<file path="src/rtl/icache_assoc.sv">
// icache_assoc: N-way set-associative instruction cache with flip-flop
// valid/tag/data arrays, 1-cycle registered hit latency, whole-line refill
// over a req/valid memory handshake, and single-cycle global flush.
// Optional hit/miss counters are built when ICACHE_PERF_CNT_EN is defined.
module icache_assoc #(
    parameter int N_WAYS             = 2,
    parameter int N_SETS             = 8,
    parameter int N_CACHELINE_LENGTH = 4,
    parameter int BITSIZE            = 32,
    parameter int OFFSET_BITS        = $clog2(N_CACHELINE_LENGTH),
    parameter int INDEX_BITS         = $clog2(N_SETS),
    parameter int TAGSIZE            = 30 - INDEX_BITS - OFFSET_BITS
) (
    input  logic                                  clk,
    input  logic                                  resetn_i,
    input  logic                                  req_i,
    input  logic [31:0]                           addr_i,
    input  logic                                  flush_i,
    output logic                                  ready_o,
    output logic                                  rd_valid_o,
    output logic [BITSIZE-1:0]                    instruction_o,
    output logic                                  mem_req_o,
    output logic [31:0]                           mem_addr_o,
    input  logic                                  mem_valid_i,
    input  logic [BITSIZE*N_CACHELINE_LENGTH-1:0] mem_data_i
`ifdef ICACHE_PERF_CNT_EN
    ,
    output logic [31:0]                           hit_cnt_o,
    output logic [31:0]                           miss_cnt_o
`endif
);

    // A 1-way cache still needs a 1-bit way pointer to keep vectors legal.
    localparam int WAY_W = (N_WAYS > 1) ? $clog2(N_WAYS) : 1;

    typedef enum logic [1:0] {IDLE, REFILL, FLUSH} state_t;

    state_t state_q, state_d;

    logic [N_WAYS-1:0]  valid_q  [N_SETS];
    logic [TAGSIZE-1:0] tag_q    [N_SETS][N_WAYS];
    logic [BITSIZE-1:0] data_q   [N_SETS][N_WAYS][N_CACHELINE_LENGTH];
    logic [WAY_W-1:0]   rr_ptr_q [N_SETS];

    logic [OFFSET_BITS-1:0] req_off_q;
    logic [INDEX_BITS-1:0]  req_idx_q;
    logic [TAGSIZE-1:0]     req_tag_q;
    logic                   flush_pend_q;

    logic [OFFSET_BITS-1:0] addr_off;
    logic [INDEX_BITS-1:0]  addr_idx;
    logic [TAGSIZE-1:0]     addr_tag;
    logic                   unused_addr_lsb;

    logic             hit;
    logic [WAY_W-1:0] hit_way;
    logic [WAY_W-1:0] victim;
    logic             accept;
    logic             refill_done;
    logic             clear_valid;

    assign addr_off        = addr_i[OFFSET_BITS+1:2];
    assign addr_idx        = addr_i[INDEX_BITS+OFFSET_BITS+1:OFFSET_BITS+2];
    assign addr_tag        = addr_i[31:32-TAGSIZE];
    assign unused_addr_lsb = ^addr_i[1:0];

    assign accept      = req_i && ready_o;
    assign refill_done = (state_q == REFILL) && mem_valid_i;
    assign clear_valid = ((state_q == IDLE) && flush_i) || (state_q == FLUSH);

    // Tag lookup on the incoming address; descending scan lets the lowest way win.
    always_comb begin
        hit     = 1'b0;
        hit_way = '0;
        for (int w = N_WAYS - 1; w >= 0; w--) begin
            if (valid_q[addr_idx][w] && (tag_q[addr_idx][w] == addr_tag)) begin
                hit     = 1'b1;
                hit_way = WAY_W'(w);
            end
        end
    end

    // Victim: lowest invalid way of the refill set, else the round-robin pointer.
    always_comb begin
        victim = rr_ptr_q[req_idx_q];
        for (int w = N_WAYS - 1; w >= 0; w--) begin
            if (!valid_q[req_idx_q][w]) begin
                victim = WAY_W'(w);
            end
        end
    end

    // FSM state register.
    always_ff @(posedge clk or negedge resetn_i) begin
        if (!resetn_i) state_q <= IDLE;
        else           state_q <= state_d;
    end

    // FSM next-state logic; a flush seen during refill diverts to FLUSH afterwards.
    always_comb begin
        state_d = state_q;
        case (state_q)
            IDLE:    if (accept && !hit) state_d = REFILL;
            REFILL:  if (mem_valid_i) state_d = (flush_pend_q || flush_i) ? FLUSH : IDLE;
            FLUSH:   state_d = IDLE;
            default: state_d = IDLE;
        endcase
    end

    // FSM outputs: requests are only taken in IDLE and never alongside a flush.
    always_comb begin
        ready_o = (state_q == IDLE) && !flush_i;
    end

    // Response, refill request and pending-flush registers.
    always_ff @(posedge clk or negedge resetn_i) begin
        if (!resetn_i) begin
            rd_valid_o    <= 1'b0;
            instruction_o <= '0;
            mem_req_o     <= 1'b0;
            mem_addr_o    <= '0;
            flush_pend_q  <= 1'b0;
        end else begin
            rd_valid_o <= (accept && hit) || refill_done;
            if (accept && hit) begin
                instruction_o <= data_q[addr_idx][hit_way][addr_off];
            end else if (refill_done) begin
                instruction_o <= mem_data_i[int'(req_off_q)*BITSIZE +: BITSIZE];
            end
            if (accept && !hit) begin
                mem_req_o  <= 1'b1;
                mem_addr_o <= {addr_i[31:OFFSET_BITS+2], {(OFFSET_BITS+2){1'b0}}};
            end else if (refill_done) begin
                mem_req_o  <= 1'b0;
            end
            if (refill_done)                          flush_pend_q <= 1'b0;
            else if ((state_q == REFILL) && flush_i)  flush_pend_q <= 1'b1;
        end
    end

    // Valid bits and round-robin pointers; the pointer moves only when it was the victim.
    always_ff @(posedge clk or negedge resetn_i) begin
        if (!resetn_i) begin
            for (int s = 0; s < N_SETS; s++) begin
                valid_q[s]  <= '0;
                rr_ptr_q[s] <= '0;
            end
        end else if (clear_valid) begin
            for (int s = 0; s < N_SETS; s++) begin
                valid_q[s] <= '0;
            end
        end else if (refill_done) begin
            valid_q[req_idx_q][victim] <= 1'b1;
            if (victim == rr_ptr_q[req_idx_q]) begin
                rr_ptr_q[req_idx_q] <= (rr_ptr_q[req_idx_q] == WAY_W'(N_WAYS - 1)) ?
                                       '0 : rr_ptr_q[req_idx_q] + 1'b1;
            end
        end
    end

    // Miss address fields and tag/data arrays; these hold no reset value.
    always_ff @(posedge clk) begin
        if (accept && !hit) begin
            req_off_q <= addr_off;
            req_idx_q <= addr_idx;
            req_tag_q <= addr_tag;
        end
        if (refill_done) begin
            tag_q[req_idx_q][victim] <= req_tag_q;
            for (int k = 0; k < N_CACHELINE_LENGTH; k++) begin
                data_q[req_idx_q][victim][k] <= mem_data_i[k*BITSIZE +: BITSIZE];
            end
        end
    end

`ifdef ICACHE_PERF_CNT_EN
    // Accepted hit/miss counters; wrap naturally and ignore flush.
    always_ff @(posedge clk or negedge resetn_i) begin
        if (!resetn_i) begin
            hit_cnt_o  <= '0;
            miss_cnt_o <= '0;
        end else if (accept) begin
            if (hit) hit_cnt_o  <= hit_cnt_o + 32'd1;
            else     miss_cnt_o <= miss_cnt_o + 32'd1;
        end
    end
`endif

endmodule

</file>
<file path="config.mk">
export PLATFORM = asap7
export DESIGN_NAME = icache_assoc
export DESIGN_NICKNAME = d
export VERILOG_FILES = /design/src/rtl/icache_assoc.sv
export SDC_FILE = /design/constraint.sdc
export NUM_CORES = 2
export LEC_CHECK = 0
export BUFFER_PORTS_ARGS = -buffer_cell BUFx2_ASAP7_75t_R
export CORE_ASPECT_RATIO = 1.5
export CORE_MARGIN = 3
export CORE_UTILIZATION = 61
export CORNER = TC
export DETAILED_ROUTE_END_ITERATION = 10
export HOLD_SLACK_MARGIN = 10.0
export PLACE_DENSITY = 0.8
export SYNTH_ARGS = -nofsm -noshare
export SYNTH_HDL_FRONTEND = slang
export SYNTH_SLANG_ARGS = --single-unit
</file>
<file path="constraint.sdc">
# times in ps, capacitances in fF
create_clock -name clk -period 797 [get_ports clk]
set_input_delay 39.85 -clock clk [delete_from_list [all_inputs] [get_ports clk]]
set_output_delay 39.85 -clock clk [all_outputs]
set_load 0.5 [all_outputs]
</file>
## Yosys cells after proc, flatten, opt, wreduce, memory -nomap -nowiden

Memory sizes are Yosys's and may differ from the RTL's.
Index checks and enable logic that the tools add are counted.

- Add/sub/neg operators: 1
- Reductions and logical operators: 24
- Bitwise gates (word level): 775
- Magnitude comparators: 9
- Shift-type cells: 1
- Eq/ne operators: 7
- Muxes and demuxes: 824

Operators with widths:

| cell | number |
|---|---|
| 256-bit 2-to-1 mux | 4 |
| 1-bit 2-to-1 mux | 783 |
| 1-bit bitwise OR | 768 |
| 128-bit demux with 1-bit select | 4 |
| 128-bit 2-to-1 mux | 4 |
| 32-bit 2-to-1 mux | 5 |
| 128-bit by 8-bit indexed part select with 32-bit output | 1 |
| 96-bit 2-to-1 mux | 1 |
| 32-bit binary-select mux with 2-bit select | 1 |
| 64-bit 2-to-1 mux | 1 |
| 25-bit == test | 2 |
| 50-bit 2-to-1 mux | 1 |
| 16-bit 2-to-1 mux | 2 |
| 25-bit demux with 1-bit select | 1 |
| 25-bit 2-to-1 mux | 1 |
| 2-bit 2-to-1 mux | 8 |
| 16-bit bitwise OR | 1 |
| 2-bit binary-select mux with 3-bit select | 2 |
| 1-bit logical AND | 12 |
| 8-bit bitwise mux | 1 |
| 4-bit >= comparator (second input constant) | 2 |
| 3-bit NOT with 4-bit output | 2 |
| 2-bit nonzero test | 4 |
| 2-bit demux with 3-bit select | 1 |
| other kinds (24) | 29 |

- Register bits after elaboration: 119
- Input port bits: 165
- Word-level logic and storage cells: 1,668
- Memories: 2
- Output and inout port bits: 67
- Memory bits (writable): 2,448

Memory list:

| memory | depth | width | rd ports | clocked after memory_dff | write ports | RTL line | source |
|---|---|---|---|---|---|---|---|
| data_q | 8 | 256 | 1 | 0 | 1 | 42 | `logic [BITSIZE-1:0] data_q [N_SETS][N_WAYS][N_CACHELINE_LENGTH];` |
| tag_q | 8 | 50 | 1 | 0 | 1 | 41 | `logic [TAGSIZE-1:0] tag_q [N_SETS][N_WAYS];` |

## Logic depth before layout (Yosys ltp)

- Word-level depth: 15
- Depth in mapped cells: 19
- Mapped depth without buffers: 12

## Worst setup path before layout

OpenSTA, ideal clock, no wires.

- Path kind: input-to-reg
- From: in addr_i[5]
- To: reg instruction_o[18]
- Setup slack: 277.2 ps
- Library setup time: 21.4 ps
- Required time: 775.6 ps
- Buffers on the path: 6
- Data arrival time: 498.4 ps
- Stages on the path: 17
- Cell sequence: BUFx6f BUFx3 BUFx2 OA211x2 OR3x1 NAND3x1 AND4x1 AND5x1 AND4x1 BUFx3 NAND2x1 BUFx6f BUFx6f OR3x1 OA211x2 AOI211x1 AO221x1

- Longest elaborated chain between the ends: 15
- Elaborated cells on any way between the ends: 23
- Those cells by class: 2 x eq/ne; 13 x mux; 2 x bitwise; 4 x reduce/logical; 2 x memory

Ends and longest elaborated chain:

| element | RTL line | source |
|---|---|---|
| start, declared | 17 | `input logic [31:0] addr_i,` |
| parallel branches: the longest is 15 deep, another holds memory 8 x 50 bit | -- |  |
| end signal, assigned | 126 | `instruction_o <= data_q[addr_idx][hit_way][addr_off];` |
| end signal, assigned | 128 | `instruction_o <= mem_data_i[int'(req_off_q)*BITSIZE +: BITSIZE];` |
| end, declared | 21 | `output logic [BITSIZE-1:0] instruction_o,` |

Parallel ways; which one is timed is not known. The select of a mux whose other input is x is not followed.
A chain may end at the register's enable or synchronous reset.

## Final worst setup path

- From: reg req_idx_q[2]
- To: mem data_q[7][7] (netlist name)

- Longest elaborated chain between the ends: 13
- Elaborated cells on any way between the ends: 28
- Those cells by class: 2 x order compare; 20 x mux; 5 x bitwise; 1 x reduce/logical

Ends and longest elaborated chain:

| element | RTL line | source |
|---|---|---|
| start, declared | 46 | `logic [INDEX_BITS-1:0] req_idx_q;` |
| start signal, assigned | 165 | `req_idx_q <= addr_idx;` |
| 3-bit NOT with 4-bit output (implied by the code) | 85, 87 |  |
| 1-bit binary-select mux with 3-bit select / 2-bit binary-select mux with 3-bit select (equally long branches) | 85, 87 |  |
| 1-bit 2-to-1 mux (implied by the code) / 2-bit 2-to-1 mux (equally long branches) (2 in series) | 85, 87 |  |
| 1-bit 2-to-1 mux (2 in series) | 87 | `if (!valid_q[req_idx_q][w]) begin` |
| 1-bit NOT with 2-bit output (implied by the code) | 171 | `data_q[req_idx_q][victim][k] <= mem_data_i[k*BITSIZE +: BITSIZE];` |
| 2-bit >= comparator (implied by the code) / 2-bit by 1-bit less-than comparator with 1-bit output (equally long branches) | 171 |  |
| 1-bit logical AND (implied by the code) | 171 |  |
| 32-bit 2-to-1 mux (implied by the code) | 171 |  |
| 128-bit demux with 1-bit select | 171 |  |
| 256-bit 2-to-1 mux (implied by the code) | 171 |  |
| 1-bit 2-to-1 mux (no line) / 1-bit bitwise OR (equally long branches) | -- |  |
| end, declared | 42 |  |

Parallel ways exist; a longest one is shown, timed or not. The select of a mux whose other input is x is not followed.

==> metrics.cfg <==
[yosys]
synth_area_um2 = 1760
synth_cells = 14110
yosysWarnings = 1
synth_seq_cells = 2567
yosysUniqueCellTypes = 43
yosysSeqAreaShare_pct = 43.0
async_reset_ff_share_pct = 3.47
syn_avg_cell_area_um2 = 0.125
ys.flop_type = DFFHQNx1

[floorplanning]
die_y_um = 71.8
initial_core_util_pct = 61.5
rows = 242
ioPinCount = 232
die-area_um2 = 3580
die_x_um = 49.9
core-area_um2 = 2860

[sta]
setup_violations = 0
finalHoldViolations = 0
relSlewSlack_pct = -66.4
rsz0062_at_grt = false
tns_ps = 0
min_period_ps = 755
fmax_ghz = 1.32
tightest_slew_ps = 532
slew_viol_final = 393
fin_crit_sh_pct = 94.8
fin_skew_ps = 17.8
worst_slack_ps = 41.6

[placement]
io_buffers = 225
gp_congestion = 0.618
hpwl_um = 29400
pre_cts_ws_ps = 69.9

[finish]
n_fill_cell = 13605
final_cell_mix = AO21x1, DFFHQNx1, NOR2x1, NAND2x1, INVx1
area_growth_syn_to_layout_pct = 5.79
antenna_cells = 0
fin_nets = 14470
multi_input_area_um2 = 858
final_common_cell = AO21x1
seq_area_um2 = 756
drive_gt1_share_pct = 30.7

[power_and_ir_drop]
internal_power_uw = 10400
p_switching_uw = 3890
p_seq_share_pct = 48.7
sw_frac_of_total_pct = 27.3
p_per_area_nw_per_um2 = 7660
p_leak_uw = 1.61
ir_drop_uv = 3860
p_clk_share_pct = 22.2
p_comb_share_pct = 29.2

[worst_setup_path]
path_delay_family = simple AND/OR/NAND/NOR gates
path_buf_inv = 3
critPathLaunchType = register
crit_fanout = 86
path_class = register to register
cp-end-kind = register
arrival_ps = 848
crit_chain = INVx1, OR3x1, OA22x2, AND4x1, AO32x1, OR2x2, NOR2x1, BUFx24, BUFx24, NOR2x1, AO21x1
cpPeakStageDelay_ps = 85
cp_slowest_cell = AO32x1
crit_required_ps = 889

[global_routing]
grt_usage_pct = 15.4
grt_pass1_vias = 115226
grt_overflow = 0
grt_first_pass_wirelength_um = 69000
grt_start_max_net_pins = 156

[detailed_routing]
vias = 129121
drcViolationCount = 0
dr_wl_m4_um = 7170
ant_nets = 0
wl_m3_um = 24600
via_per_inst = 8.60
drt-initial-drc-count = 3571
highest_layer = M6
wirelength_um = 48000
dr.pass1.iters = 5
avgRoutedWirePerCell_um = 3.19
wl_m2_um = 13800

[clock_network]
cts_tree = done
cts_inserted_buffers = 119
clk_latency_ps = 119
htreeDepth = 3
cts-root-buf = BUFx16f
clock-sinks = 2567
clk_pin_slew_ps = 19
post_cts_resized = 0
clk_path_buf_depth = 3

[status]
outcome = complete, but fails checks
violations = max-slew violations

[run]
drv_cap = 0

[min_path]
hp-class = primary input to register

flip-flops by register name, summed over array words and instances, names as in the netlist, 2 cells and up:
name / cells
rr_ptr_q: 8
state_q: 2
req_idx_q: 3
tag_q: 400
mem_addr_o: 28
valid_q: 16
req_tag_q: 25
instruction_o: 32
data_q: 2048
req_off_q: 2
Yosys cell counts (2+ instances only):
cell type    number  share of area [%]
DFFHQNx1       2478                 41
AND5x1            8              0.053
DFFASRHQNx1      89                1.9
AO221x1          83               0.69
AND2x2         1117                5.6
INVx3             2             0.0083
AO21x1         2712                 13
NAND2x1        1238                6.2
NOR3x1           16               0.15
OAI22x1           4              0.033
OR2x2           143               0.71
AO32x1            4              0.027
OA22x2            6              0.050
XNOR2x2          20               0.18
AOI21x1          99               0.66
XOR2x2            7              0.064
AOI22x1          31               0.26
AOI211x1          9              0.089
BUFx4f            3              0.020
BUFx2          1218                5.0
NAND3x1           9              0.082
NOR2x1         1454                7.2
OAI21x1          61               0.40
AND4x1           25               0.14
OA33x2           36               0.30
AND3x1           93               0.46
OR4x1            26               0.15
AO33x2           23               0.19
OA21x2          549                3.2
INVx1          1161                2.9
BUFx3            43               0.21
OA211x2        1024                6.8
OR3x1           278                1.4
BUFx6f           11              0.091
OR5x1             9              0.060
AO211x2          14               0.19
metrics by stage:
| stage | util (%) | instances | hold WS (ps) | area (µm²) | power (µW) |
|---|---|---|---|---|---|
| 5_1_grt | 65.1 | 15010 | 24.8 | 1860 | 14600 |
| 3_5_place_dp | 60.7 | 14022 | 59.2 | 1740 | 11000 |
| 6_report | 65.1 | 15010 | 30.2 | 1860 | 14300 |
| 4_1_cts | 65.0 | 15005 | 10.4 | 1860 | 14200 |
| 3_3_place_gp | 60.7 | 14022 | 58.8 | 1740 | 10900 |
| 2_1_floorplan | - | 14201 | 18.7 | 1760 | 10500 |
worst min-delay path: stages:
cell and delay (ps):
BUFx2 15, BUFx2 17, BUFx2 22, BUFx2 36, AO21x1 29
power by group through the flow:
stage	Combinational (µW)	Sequential, µW	Clock (µW)
6_report	4160	6940	3160
5_1_grt	4320	7000	3240
4_1_cts	4110	6940	3140
3_5_place_dp	3950	7070	0
3_3_place_gp	3890	7050	0
2_1_floorplan	3550	6980	0
logic make-up after synthesis:
group                     count (synthesis)  synth area share (%)
and+or+nand+nor                        4418                  22.1
other                                     2               0.00497
AOI/OAI and AO/OA                      4656                  26.3
xor gates and xnor gates                 27                 0.246
buffers and inverters                  2440                  8.28
DFF                                    2567                  43.0
routing by layer:
| layer | global-route usage, % | vias up |
|---|---|---|
| M5 | 4.85 | 12 |
| M6 | 0 | 0 |
| M2 | 31.5 | 70150 |
| M3 | 34.1 | 10951 |
| M7 | 0 | - |
| M1 | - | 46929 |
| M4 | 4.03 | 1079 |
worst paths after layout:
kind / startpoint / endpoint / slack (ps) / depth (start not counted)
setup / recovery: req_idx_q[2] / data_q[7][7] / 42 / 11
hold / removal: mem_data_i[12] / data_q[3][108] / 30 / 5
setup reg to reg: req_idx_q[2] / data_q[7][7] / 42 / 11
hold reg to reg: valid_q[6] / valid_q[6] / 59 / 1
max in group asynchronous: resetn_i / instruction_o[15] / 574 / 9
min in group asynchronous: resetn_i / mem_addr_o[25] / 58 / 8
layout make-up:
type | count | share of cell area [%]
clock buffer | 198 | 3.52
clock inverter | 22 | 0.143
inverter | 1164 | 2.76
multi-input combinational | 9101 | 46.1
sequential | 2567 | 40.6
tap | 606 | 0.949
tie | 93 | 0.219
timing repair buffer | 1259 | 5.72
timing repair:
item,CTS,global route
endpoints found under the hold margin,2221,0
setup buffers,0,0
hold buffers,763,0
Note: power is estimated with default switching activity, not from simulation.
